`config.mk`:
```
export PLATFORM = asap7
export DESIGN_NAME = quad_decoder
export DESIGN_NICKNAME = d
export VERILOG_FILES = /design/src/rtl/quad_decoder_pkg.sv /design/src/rtl/sync_ff.sv /design/src/rtl/quad_decoder.sv
export SDC_FILE = /design/constraint.sdc
export NUM_CORES = 1
export LEC_CHECK = 0
export BUFFER_PORTS_ARGS = -buffer_cell BUFx3_ASAP7_75t_R
export CAP_MARGIN = 30
export CORE_UTILIZATION = 34
export CORNER = BC
export CTS_CLUSTER_SIZE = 8
export DETAILED_ROUTE_END_ITERATION = 7
export GPL_TIMING_DRIVEN = 0
export PLACE_DENSITY = 0.55
export SYNTH_ARGS = -nofsm -noshare
export SYNTH_HDL_FRONTEND = slang
export SYNTH_SLANG_ARGS = --single-unit
```
`constraint.sdc`:
```
# times in ps, capacitances in fF
create_clock -name clk -period 380 [get_ports clk]
set_input_delay 114 -clock clk [delete_from_list [all_inputs] [get_ports clk]]
set_output_delay 114 -clock clk [all_outputs]
set_load 5 [all_outputs]
```
`src/rtl/quad_decoder_pkg.sv`:
```
// Shared quadrature decode definitions: Gray state codes, decode result codes, decode table.
// Purely combinational helpers; no latency and no backpressure.
package quad_decoder_pkg;

  localparam logic [1:0] Q00 = 2'b00;
  localparam logic [1:0] Q01 = 2'b01;
  localparam logic [1:0] Q11 = 2'b11;
  localparam logic [1:0] Q10 = 2'b10;

  typedef enum logic [1:0] {
    DEC_NONE = 2'd0,
    DEC_FWD  = 2'd1,
    DEC_REV  = 2'd2,
    DEC_ERR  = 2'd3
  } dec_t;

  // prev/cur are {a,b}; a diagonal jump across the Gray cycle is an error
  function automatic dec_t quad_decode(input logic [1:0] prev, input logic [1:0] cur);
    dec_t res;
    res = DEC_NONE;
    case ({prev, cur})
      {Q00, Q01}, {Q01, Q11}, {Q11, Q10}, {Q10, Q00}: res = DEC_FWD;
      {Q00, Q10}, {Q10, Q11}, {Q11, Q01}, {Q01, Q00}: res = DEC_REV;
      {Q00, Q11}, {Q11, Q00}, {Q01, Q10}, {Q10, Q01}: res = DEC_ERR;
      default:                                        res = DEC_NONE;
    endcase
    return res;
  endfunction

endpackage

```
`src/rtl/sync_ff.sv`:
```
// Multi-flop synchronizer for one asynchronous bit.
// Latency STAGES clk cycles; no backpressure.
module sync_ff #(
  parameter int STAGES = 2
) (
  input  logic clk,
  input  logic rst,
  input  logic d,
  output logic q
);

  logic [STAGES-1:0] chain;

  always_ff @(posedge clk or posedge rst) begin
    if (rst) begin
      chain <= '0;
    end else begin
      chain <= {chain[STAGES-2:0], d};
    end
  end

  assign q = chain[STAGES-1];

endmodule

```
`src/rtl/quad_decoder.sv`:
```
// x4 quadrature decoder: synchronizes A/B, emits step/dir/err pulses, keeps a wrapping position.
// Latency SYNC_STAGES+1 clk edges from input edge to pulse; no backpressure (max one transition per SYNC_STAGES+1 cycles).
module quad_decoder
  import quad_decoder_pkg::*;
#(
  parameter int N           = 8,
  parameter int SYNC_STAGES = 2
) (
  input  logic         clk,
  input  logic         rst,
  input  logic         a,
  input  logic         b,
  input  logic         clr,
  input  logic         load,
  input  logic [N-1:0] D,
  output logic         step,
  output logic         dir,
  output logic         err,
  output logic         err_flag,
  output logic         wrap_tick,
  output logic [N-1:0] pos
);

  localparam int PW = $clog2(SYNC_STAGES + 1);

  typedef enum logic {
    ST_PRIME = 1'b0,
    ST_RUN   = 1'b1
  } prime_state_t;

  logic         as_s;
  logic         bs_s;
  logic [1:0]   cur;
  logic [1:0]   prev;
  prime_state_t state;
  prime_state_t state_nxt;
  logic [PW-1:0] prime_cnt;
  logic [PW-1:0] prime_cnt_nxt;
  logic         decode_en;
  dec_t         dec;
  logic         is_step;
  logic [N-1:0] pos_nxt;
  logic         wrap_nxt;

  sync_ff #(.STAGES(SYNC_STAGES)) u_sync_a (
    .clk (clk),
    .rst (rst),
    .d   (a),
    .q   (as_s)
  );

  sync_ff #(.STAGES(SYNC_STAGES)) u_sync_b (
    .clk (clk),
    .rst (rst),
    .d   (b),
    .q   (bs_s)
  );

  assign cur = {as_s, bs_s};

  always_ff @(posedge clk or posedge rst) begin
    if (rst) begin
      state     <= ST_PRIME;
      prime_cnt <= '0;
    end else begin
      state     <= state_nxt;
      prime_cnt <= prime_cnt_nxt;
    end
  end

  // Hold off decode until prev reflects a fully flushed synchronizer pipeline
  always_comb begin
    state_nxt     = state;
    prime_cnt_nxt = prime_cnt;
    decode_en     = 1'b0;
    case (state)
      ST_PRIME: begin
        if (prime_cnt == PW'(SYNC_STAGES)) begin
          state_nxt     = ST_RUN;
          prime_cnt_nxt = '0;
        end else begin
          prime_cnt_nxt = prime_cnt + PW'(1);
        end
      end
      ST_RUN: begin
        decode_en = 1'b1;
      end
      default: begin
        state_nxt = ST_PRIME;
      end
    endcase
    if (clr) begin
      state_nxt     = ST_PRIME;
      prime_cnt_nxt = '0;
    end
  end

  assign dec     = decode_en ? quad_decode(prev, cur) : DEC_NONE;
  assign is_step = (dec == DEC_FWD) || (dec == DEC_REV);

  always_comb begin
    pos_nxt  = pos;
    wrap_nxt = 1'b0;
    if (clr) begin
      pos_nxt = '0;
    end else if (load) begin
      pos_nxt = D;
    end else if (dec == DEC_FWD) begin
      pos_nxt  = pos + N'(1);
      wrap_nxt = (pos == {N{1'b1}});
    end else if (dec == DEC_REV) begin
      pos_nxt  = pos - N'(1);
      wrap_nxt = (pos == '0);
    end
  end

  always_ff @(posedge clk or posedge rst) begin
    if (rst) begin
      prev      <= '0;
      step      <= 1'b0;
      dir       <= 1'b0;
      err       <= 1'b0;
      err_flag  <= 1'b0;
      wrap_tick <= 1'b0;
      pos       <= '0;
    end else begin
      prev      <= cur;
      step      <= is_step && !clr;
      err       <= (dec == DEC_ERR) && !clr;
      wrap_tick <= wrap_nxt;
      pos       <= pos_nxt;
      if (is_step && !clr) begin
        dir <= (dec == DEC_FWD);
      end
      if (clr) begin
        err_flag <= 1'b0;
      end else if (dec == DEC_ERR) begin
        err_flag <= 1'b1;
      end
    end
  end

endmodule

```
== Word-level counts from Yosys, hierarchy flattened ==
Memory sizes are Yosys's and may differ from the RTL's.
Index checks and enable logic that the tools add are counted.

* Register bits after elaboration: 22
* ROM bits: 32
* Bits of input ports: 14
* Logic and storage cells: 46
* Memories kept: 1

{| class="wikitable"
|+ Memories
! name !! words !! bits a word !! read ports !! clocked after Yosys merged registers in !! wr ports !! RTL line !! text
|-
| (name not given) || 16 || 2 || 1 || 0 || 0 || quad_decoder_pkg.sv:21 || <nowiki>case ({prev, cur})</nowiki>
|}

* Add/subtract/negate cells: 3
* Eq/ne operators: 6
* Multiplexer cells: 18
* Reduce and logical (&&, ||, !) cells: 7

{| class="wikitable"
|+ Operators by type and width
! cell !! number
|-
| $mux W8 || 4
|-
| $mux W1 || 10
|-
| $add A8 B1 Y8 const B || 1
|-
| $eq A8 B8 Y1 const B || 1
|-
| $logic_not A8 Y1 || 1
|-
| $mux W2 || 4
|-
| $sub A8 B1 Y8 const B || 1
|-
| $eq A2 B2 Y1 const B || 3
|-
| $reduce_bool A4 Y1 || 1
|-
| $add A2 B1 Y2 const B || 1
|-
| $eq A2 B1 Y1 const B || 1
|-
| $logic_and A1 B1 Y1 || 2
|-
| $ne A2 B2 Y1 const B || 1
|-
| $reduce_bool A2 Y1 || 1
|-
| $logic_not A1 Y1 || 1
|-
| $logic_or A1 B1 Y1 || 1
|}

== Longest topological paths before layout ==
Gate-level depths: netlist of run 1.

* Depth after elaboration: 7
* Mapped depth: 10

== By module ==
A second synthesis of run 1 with hierarchy kept.

* Cells, all modules: 138
* Area, all modules: 19.362 um2

{| class="wikitable"
|+ By module, submodules not included
! module !! instances !! cells each !! area an instance (um2) !! sequential area each (um2)
|-
| quad_decoder || 1 || 126 || 17.321 || 6.823
|-
| sync_ff || 2 || 6 || 1.021 || 0.758
|}

== Worst setup path before layout of run 1 ==
Ideal clock, no wire load.

* Path type: register -> register
* Start: register u_sync_a.chain[1]
* End: register pos[6]
* Setup time: 14.6 ps
* Arrival: 232.8 ps
* Data required time: 365.4 ps
* Path slack: 132.5 ps
* Cell stages (with the launch flop): 11
* Clock period less this slack: 247.5 ps
* Cells stage by stage: DFFASRHQNx1 XOR2x2 OR3x1 BUFx6f INVx3 FAx1 INVx1 AND5x1 AO22x1 XNOR2x2 AO21x2

* Longest elaborated chain between the ends: 6
* Elaborated cells between the ends (all ways): 8
* Classes of those cells: eq/ne: 2; mux: 4; reduce/logical: 1; memory: 1

{| class="wikitable"
|+ Ends and longest elaborated chain
! item !! RTL line !! text
|-
| start: declaration || sync_ff.sv:12 || <nowiki>logic [STAGES-1:0] chain;</nowiki>
|-
| start signal: assignment || sync_ff.sv:18 || <nowiki>chain <= {chain[STAGES-2:0], d};</nowiki>
|-
| $mem_v2 Z16 W2 * || n/a ||
|-
| $mux W2 * || quad_decoder.sv:98 || <nowiki>assign dec = decode_en ? quad_decode(prev, cur) : DEC_NONE;</nowiki>
|-
| $eq A2 B1 Y1 || quad_decoder.sv:108 || <nowiki>end else if (dec == DEC_FWD) begin</nowiki>
|-
| $mux W8 || quad_decoder.sv:108 ||
|-
| $mux W8 || quad_decoder.sv:106 || <nowiki>end else if (load) begin</nowiki>
|-
| $mux W8 || quad_decoder.sv:104 || <nowiki>if (clr) begin</nowiki>
|-
| end signal: assignment || quad_decoder.sv:131 || <nowiki>pos <= pos_nxt;</nowiki>
|-
| end: declaration || quad_decoder.sv:21 || <nowiki>output logic [N-1:0] pos</nowiki>
|}

Mark *: on every way between the ends. The rest lies on a longest branch, timed or not.
A chain may end at the register's enable or synchronous reset.

== Final worst setup path of run 1 ==
Same ends and word-level chain as after synthesis.

==> results.toml, run 1 <==
[setup_path]
cp_max_fo = 8
critPathKind = "reg2reg"
cp-end-kind = "flip-flop"
critPathSlowestCell = "DFFASRHQNx1"
cp_top_family = "flip-flops"
required_ps = 406
cp_slowest_stage_delay_ps = 57
worst_setup_path_start_kind = "flip-flop"
path_buf_inv = 3
path_cells = "XOR2x2, OR3x1, BUFx6f, INVx3, FAx1, INVx1, AND5x1, AO22x1, XNOR2x2, AO21x2"
regToRegSetupSlack_ps = 118
cp.arrival_ps = 288

[clock_network]
clock_path_buffers = 2
cts_max_level = 1
cts_resized = 0
numCtsBuffers = 3
cts_setup_buffers = 0
cts_sinks = 22
cts_hold_buffers = 0
cts_tree = "built"
clk_pin_slew_ps = 30
clock-root-buffer = "BUFx2"
clk_latency_ps = 37

[layout]
layout-drive-gt1-share_pct = 33.7
finalNetCount = 203
instances_no_fill = 241
area_growth_pct = 25.5
fillerInstances = 305
final_cell_mix = "26 x BUFx3, 25 x INVx1, 22 x DFFASRHQNx1, 22 x TIEHIx1, 10 x NOR2x1"
final_common_cell = "BUFx3"
antenna_cells = 0
fin_util_pct = 44.7

[routing]
drt-total-wl_um = 392
wl_m2_um = 156
wl_per_cell_um = 1.63
drt-initial-drc-count = 37
via_count = 1384
top_layer_used = "M5"
antenna_left = 0
wl_m4_um = 32
wl_m3_um = 189
drcViolationCount = 0
drtPass1Iterations = 3
viasPerCell = 5.74

[job]
drv_cap = 0

[timing]
fin_crit_sh_pct = 69.0
setup_violations = 0
hold_viol = 0
finalWorstPathRequiredPeriod_ps = 262
grt_setup_unrepaired = "no"
maxSlewHeadroom_pct = 57.0
fmax_mhz = 3810
finalSetupTns_ps = 0
worst_pin_slew_ps = 138
slew_violations = 0
final.setup_skew_ps = 4.12
layout_setup_ws_ps = 118

[global_routing]
grt_pass1_wl_um = 625
gr-total-overflow = 0
grt_use_total_pct = 5.56
grt_pass1_vias = 1340
grt_max_degree = 23

[die]
die_h_um = 9.57
pin_count = 27
core_um2 = 54.7
rows = 27
die_area_um2 = 91.6
start_util_pct = 35.6
die_w_um = 9.57

[synthesis]
synth_seq_area_share_pct = 42.8
syn_avg_cell_area_um2 = 0.142
synth-seq-cells = 22
syn_area_um2 = 19.5
synth-xor-area-share_pct = 10.2
yosys.cell_types.count = 34
yosysWarnings = 1
synth_adder_area_share_pct = 1.05
synth_compound_area_share_pct = 17.1
synth_ff_type = "DFFASRHQNx1"
synthArstFlopShare_pct = 100
netlist_instances = 137
synth-simple-area-share_pct = 20.0
synth_comb_area_leader = "simple AND/OR/NAND/NOR gates"

[placement]
post-place-ws_ps = 122
dpl.hpwl_um = 300
gp_congestion = 0.505
port_buffers = 25
dp.cells = 237

[outcome]
status = "finished, final reports clean"

[min_path]
hold_path_class = "reg2reg"

[power_and_ir_drop]
ir_drop_mv = 2.01
power_density_mw_per_mm2 = 8380
p_leak_nw = 12.3
## registers in the layout, summed over array words and instances (netlist names)
signal	count
pos	8
prev	2
prime_cnt	2
u_sync_a.chain	2
u_sync_b.chain	2
dir	1
err	1
err_flag	1
state	1
step	1
wrap_tick	1
## synth_stat cells, drive strengths merged (2+ instances only)
cell | instances | area (um2)
BUF | 5 | 0.525
OR4 | 2 | 0.204
NOR2 | 10 | 0.875
AO22 | 3 | 0.394
INV | 26 | 1.17
AO21 | 9 | 0.802
AO221 | 2 | 0.292
AND4 | 3 | 0.321
AO32 | 3 | 0.365
NAND2 | 2 | 0.175
AND5 | 5 | 0.758
AND3 | 6 | 0.525
XOR2 | 2 | 0.321
DFFASRHQN | 22 | 8.34
XNOR2 | 10 | 1.66
OR3 | 4 | 0.350
OR2 | 3 | 0.262
AND2 | 5 | 0.437
AOI21 | 2 | 0.233
OA21 | 7 | 0.714
## layer usage
layer / vias to the layer above / global-route usage, %
M6: 0 / 0
M3: 60 / 10.8
M5: 0 / 1.92
M4: 15 / 2.25
M1: 529 / -
M2: 780 / 12.2
M7: - / 0
## power by group
part           switching (mW)  internal (mW)  leakage (nW)
Clock                  0.0301         0.0124         0.179
Combinational          0.0409         0.0409          9.76
Sequential            0.00906         0.0715          2.41
## through the flow
step | power, mW | cell area, um2 | hold WS, ps
final | 0.205 | 24.5 | 31.7
after CTS | 0.207 | 24.5 | 31.8
after floorplan | 0.147 | 20.4 | 30.8
after global routing | 0.213 | 24.5 | 33.2
after detailed placement | 0.165 | 24.2 | 31.3
after global placement | 0.164 | 24.2 | 30.9
## final cells by class
class	count	area (um2)	area share, %
buffer	5	0.525	2.15
clock buffer	3	0.219	0.894
clock inverter	1	0.0729	0.298
inverter	26	1.17	4.77
multi-input combinational	83	9.42	38.5
sequential	22	8.34	34.1
tap	54	1.57	6.44
tie	22	0.962	3.93
timing repair buffer	25	2.19	8.94
## cell families after synthesis
logic type | count (synthesis)
buf+inv | 31
other cells | 1
simple gates | 40
xor+xnor | 12
flops | 22
compound gates | 30
fa+ha+maj | 1
## final timing paths
path / end / depth (start not counted) / from
worst max-delay path: pos[6] / 10 / u_sync_a.chain[1]
worst min-delay path: u_sync_b.chain[1] / 1 / u_sync_b.chain[0]
worst max register to register: pos[6] / 10 / u_sync_a.chain[1]
worst min register to register: u_sync_b.chain[1] / 1 / u_sync_b.chain[0]
max in group asynchronous: wrap_tick / 2 / rst
min in group asynchronous: pos[7] / 2 / rst
No activity file was read; power rests on OpenSTA's default activity.
==> run 2, diff against run 1 <==
--- a/config.mk
+++ b/config.mk
@@ -12,7 +12,7 @@
 export CTS_CLUSTER_SIZE = 8
 export DETAILED_ROUTE_END_ITERATION = 7
 export GPL_TIMING_DRIVEN = 0
-export PLACE_DENSITY = 0.55
+export PLACE_DENSITY = 0.57
 export SYNTH_ARGS = -nofsm -noshare
 export SYNTH_HDL_FRONTEND = slang
 export SYNTH_SLANG_ARGS = --single-unit
==> constraint.sdc (replaced) <==
# times in ps, capacitances in fF
create_clock -name clk -period 227 [get_ports clk]
set_input_delay 68.1 -clock clk [delete_from_list [all_inputs] [get_ports clk]]
set_output_delay 68.1 -clock clk [all_outputs]
set_load 5 [all_outputs]
==> run 2 against run 1 <==
Against the previous run: the run now ends with setup timing unresolved; utilization up 1.1 points; die area unchanged; clock skew down 0.69 ps; total power up 70%; critical path depth down 1; sequential share of layout area down 0.81 points; first-iteration DRC count down 8.1%; via count up 3.8%; non-clock buffer count up 7; critical endpoint unchanged.
==> results.toml, run 2 (same netlist as run 1, synthesis figures left out) <==
[clock_network]
numCtsBuffers = 3
cts_tree = "built"
cts_max_level = 1
cts_hold_buffers = 0
cts_sinks = 22
clock-root-buffer = "BUFx2"
clk_pin_slew_ps = 31
clk_latency_ps = 37
clock_path_buffers = 2

[setup_path]
critPathKind = "reg2reg"
required_ps = 253
critical_path_depth = 9
cp.arrival_ps = 268
ff2ff_path_depth = 9
cp-end-kind = "flip-flop"
critPathSlowestCell = "DFFASRHQNx1"
cp_max_fo = 3
endpoint = "pos[6]"
cp_top_family = "simple AND/OR/NAND/NOR gates"
regToRegSetupSlack_ps = -15
worstReg2RegStart = "prev[0]"
cp_slowest_stage_delay_ps = 53
path_cells = "XOR2x2, OR3x2, INVx4, FAx1, INVx1, AND5x1, AO22x2, XNOR2x2, AO21x2"
path_buf_inv = 2
crit_start = "prev[0]"
worst_setup_path_start_kind = "flip-flop"
r2r-end = "pos[6]"

[power_and_ir_drop]
internal_power_mw = 0.213
ir_drop_mv = 3.08
p_total_mw = 0.349
switchingPower_mw = 0.136
p_sw_share_pct = 39.0
combPwrFrac_pct = 41.1
p_leak_nw = 12.8
clkPwrFrac_pct = 20.5
seqPwrFrac_pct = 38.5
power_density_mw_per_mm2 = 13900

[timing]
finalWorstPathRequiredPeriod_ps = 242
grt_setup_unrepaired = "yes"
worst_pin_slew_ps = 137
fmax_mhz = 4130
slew_violations = 0
final.setup_skew_ps = 3.43
hold_viol = 0
setup_violations = 3
fin_crit_sh_pct = 107
layout_setup_ws_ps = -14.9
maxSlewHeadroom_pct = 57.2

[outcome]
status = "complete, but fails checks"
violations = "setup timing"

[min_path]
hold_path_class = "in2reg"

[routing]
drt-initial-drc-count = 34
drtPass1Iterations = 2
drt-total-wl_um = 404
wl_m4_um = 35
drcViolationCount = 0
via_count = 1437
wl_m2_um = 162
antenna_left = 0
wl_m3_um = 195
wl_per_cell_um = 1.63
viasPerCell = 5.79

[global_routing]
grt_pass1_vias = 1346
grt_pass1_wl_um = 628
grt_max_degree = 23
gr-total-overflow = 0
grt_use_total_pct = 5.60

[die]
start_util_pct = 35.6
die_area_um2 = 91.6
rows = 27
die_w_um = 9.57
die_h_um = 9.57
core_um2 = 54.7
pin_count = 27

[placement]
gp_congestion = 0.516
dpl_cell_area_um2 = 24.2
port_buffers = 25
dpl.hpwl_um = 298

[job]
drv_cap = 0

[layout]
final_common_cell = "BUFx3"
largest_reg_flops = 8
area_growth_pct = 28.6
finalNetCount = 210
regMostFlops = "pos"
layout-drive-gt1-share_pct = 37.1
final_area_um2 = 25.1
final_cell_mix = "34 x BUFx3, 25 x INVx1, 22 x DFFASRHQNx1, 22 x TIEHIx1, 10 x NOR2x1"
fin_util_pct = 45.8
antenna_cells = 0
## run 2: cell count changes in the layout (fill, tap and decap cells not counted), sizes merged
| cell | before | now |
|---|---|---|
| BUF | 33 | 40 |
## run 2: worst min-delay path by stage
| stage | startpoint | end | depth (start not counted) |
|---|---|---|---|
| after floorplan | u_sync_a.chain[0] | u_sync_a.chain[1] | 1 |
| after global placement | u_sync_a.chain[0] | u_sync_a.chain[1] | 1 |
| after detailed placement | u_sync_a.chain[0] | u_sync_a.chain[1] | 1 |
| after CTS | b | u_sync_b.chain[0] | 1 |
| after global routing | b | u_sync_b.chain[0] | 1 |
| final | b | u_sync_b.chain[0] | 1 |
## run 2: power by group through the flow
stage          registers, mW  logic (mW)  clock network (mW)
4_1_cts                0.134       0.142              0.0728
3_5_place_dp           0.138       0.138                   0
5_1_grt                0.135       0.148              0.0788
3_3_place_gp           0.138       0.136                   0
6_report               0.134       0.143              0.0714
2_1_floorplan          0.136       0.109                   0
## run 2: worst register-to-register path: cells and delay by family, from the launching register on
kind,cells,stage delay (ps)
AO/OA/AOI/OAI,2,32
XOR/XNOR,2,46
AND/OR/NAND/NOR,2,59
flip-flops,1,53
buffers and inverters,2,22
adder cells (fa/ha/maj),1,19
## run 2: per-stage QoR
stage,std cells,setup WS (ps),setup TNS [ps],hold slack [ps]
after global routing,248,-20.0,-39.1,22.8
after floorplan,158,-18.7,-24.6,30.8
after CTS,247,-20.4,-40.3,25.4
final,248,-14.9,-23.0,26.1
after detailed placement,237,-29.0,-50.6,31.3
after global placement,237,-28.2,-48.5,30.9
## run 2: per-layer routing
metal	vias to the layer above	GRT usage [%]	share of wire, %
M1	543	-	-
M2	807	13.0	40
M3	74	10.7	48
M4	13	2.02	8.7
M5	0	1.54	2.7
M6	0	0	0
M7	-	0	0
## run 2: repair_timing
item | in CTS | in global routing
setup buffers | 6 | 2
setup endpoints to repair | 3 | 3
pin swaps | 6 | 5
hold endpoints to repair | 0 | 0
resized for setup | 0 | 2
## run 2: cell type report
type | count | area, um2
Sequential cell | 22 | 8.34
Timing Repair Buffer | 33 | 2.89
Buffer | 4 | 0.379
Multi-Input combinational cell | 83 | 9.45
Clock inverter | 1 | 0.0729
Inverter | 26 | 1.18
Clock buffer | 3 | 0.219
Fill cell | 296 | 29.7
Tie cell | 22 | 0.962
Tap cell | 54 | 1.57
==> run 3, diff against run 2 <==
--- a/config.mk
+++ b/config.mk
@@ -13,6 +13,7 @@
 export DETAILED_ROUTE_END_ITERATION = 7
 export GPL_TIMING_DRIVEN = 0
 export PLACE_DENSITY = 0.57
+export SETUP_SLACK_MARGIN = 30.0
 export SYNTH_ARGS = -nofsm -noshare
 export SYNTH_HDL_FRONTEND = slang
 export SYNTH_SLANG_ARGS = --single-unit
==> run 3 against run 2 <==
Against the previous run: the run still ends with setup timing unresolved; design area rose by 5.6%; non-clock buffer count increased by 14; total power increased by 4.5%; sequential share of layout area down 1.8 points; cell count increased by 5.6%; sequential cell count is the same; utilization is 2.6 points higher; clock skew shrank 0.47 ps; critical path depth up 1; setup slack better by 2.2 ps; clock power shrank 2%; critical path type unchanged; largest cell class unchanged; highest routed layer unchanged.
==> results.toml, run 3 (same netlist as run 1, synthesis figures left out) <==
[outcome]
status = "complete, but fails checks"
violations = "setup timing"

[routing]
via_count = 1479
wl_m2_um = 154
wl_m3_um = 201
drtPass1Iterations = 3
antenna_left = 0
drcViolationCount = 0
wl_m4_um = 42
drt-initial-drc-count = 8
drt-total-wl_um = 409
top_layer_used = "M5"
viasPerCell = 5.65
wl_per_cell_um = 1.56

[placement]
post-place-ws_ps = -30.6
dpl.hpwl_um = 297
gp_congestion = 0.515
port_buffers = 25

[global_routing]
grt_pass1_wl_um = 641
grt_pass1_vias = 1396
grt_max_degree = 23
gr-total-overflow = 0
grt_use_total_pct = 5.68

[timing]
slew_violations = 0
fin_crit_sh_pct = 106
finalWorstPathRequiredPeriod_ps = 240
worst_pin_slew_ps = 137
final.setup_skew_ps = 2.97
fmax_mhz = 4170
maxSlewHeadroom_pct = 57.1
setup_violations = 3
grt_setup_unrepaired = "yes"
hold_viol = 0
finalSetupTns_ps = -25.3
layout_setup_ws_ps = -12.8

[layout]
regMostFlops = "pos"
fillerInstances = 318
final_common_cell = "BUFx3"
layout-drive-gt1-share_pct = 42.3
finalNetCount = 224
area_growth_pct = 35.8
fin_util_pct = 48.4
final_cell_mix = "46 x BUFx3, 24 x INVx1, 22 x DFFASRHQNx1, 22 x TIEHIx1, 9 x NOR2x1"
largest_reg_flops = 8
antenna_cells = 0

[clock_network]
cts_hold_buffers = 0
clk_latency_ps = 36
cts_max_level = 1
cts_sinks = 22
numCtsBuffers = 3
clock_path_buffers = 2
cts_tree = "built"
clk_pin_slew_ps = 30
clock-root-buffer = "BUFx2"

[min_path]
hold_path_class = "in2reg"

[setup_path]
critPathKind = "reg2reg"
cp_max_fo = 3
cp_top_family = "flip-flops"
cp-end-kind = "flip-flop"
cp_slowest_stage_delay_ps = 53
critPathSlowestCell = "DFFASRHQNx1"
required_ps = 252
cp.arrival_ps = 265
path_buf_inv = 3
worst_setup_path_start_kind = "flip-flop"
path_cells = "XNOR2x1, OR3x1, BUFx6f, INVx4, FAx1, INVx1, AND5x1, AO22x2, XNOR2x2, AO21x2"

[die]
die_h_um = 9.57
rows = 27
die_area_um2 = 91.6
core_um2 = 54.7
die_w_um = 9.57
pin_count = 27
start_util_pct = 35.6

[power_and_ir_drop]
power_density_mw_per_mm2 = 13800
ir_drop_mv = 2.78
p_leak_nw = 14.5
p_total_mw = 0.364

[job]
drv_cap = 0
## run 3: area by class of cell
type                       count  area (um2)  area share [%]
inverter                      26        1.20            4.52
sequential                    22        8.34            31.5
timing repair buffer          46        4.08            15.4
multi-input combinational     83        9.51            35.9
tie                           22       0.962            3.63
tap                           54        1.57            5.95
clock buffer                   3       0.219           0.826
clock inverter                 1      0.0729           0.275
buffer                         5       0.525            1.98
## run 3: power by group
part | switching (mW) | leakage [nW] | internal, mW
clock network | 0.0491 | 0.179 | 0.0207
registers | 0.0107 | 2.41 | 0.120
logic | 0.0788 | 11.9 | 0.0854
total | 0.139 | 14.5 | 0.226
## run 3: worst register-to-register path, stage by stage (launching register included)
cell         delay [ps]
DFFASRHQNx1          53
XNOR2x1              21
OR3x1                23
BUFx6f               14
INVx4                 6
FAx1                 18
INVx1                14
AND5x1               28
AO22x2               17
XNOR2x2              20
AO21x2               14
## run 3: repair_timing
item / 4_1_cts / 5_1_grt
gates resized for setup: 2 / 2
pin swaps: 6 / 12
cloned: 0 / 0
setup endpoints to repair: 11 / 9
setup buffers: 15 / 6
## run 3: metrics by stage
stage / instances / instance area (um2) / hold WS [ps]
after floorplan: 158 / 20.4 / 30.8
final: 262 / 26.5 / 26.6
after global placement: 237 / 24.2 / 30.9
after global routing: 262 / 26.5 / 24.4
after CTS: 256 / 25.9 / 26.1
after detailed placement: 237 / 24.2 / 31.1
## run 3: worst paths after layout
| path | from | to | slack [ps] | cells after the start |
|---|---|---|---|---|
| worst max-delay path | u_sync_b.chain[1] | pos[6] | -13 | 10 |
| worst min-delay path | b | u_sync_b.chain[0] | 27 | 1 |
| worst max register to register | u_sync_b.chain[1] | pos[6] | -13 | 10 |
| worst min register to register | u_sync_b.chain[0] | u_sync_b.chain[1] | 31 | 1 |
| max in group asynchronous | rst | u_sync_a.chain[0] | 145 | 2 |
| min in group asynchronous | rst | wrap_tick | 60 | 2 |
## run 3: layer usage
| metal | vias up | track usage [%] |
|---|---|---|
| M1 | 569 | - |
| M2 | 814 | 12.7 |
| M3 | 84 | 11.4 |
| M4 | 12 | 2.07 |
| M5 | 0 | 1.44 |
| M6 | 0 | 0 |
| M7 | - | 0 |
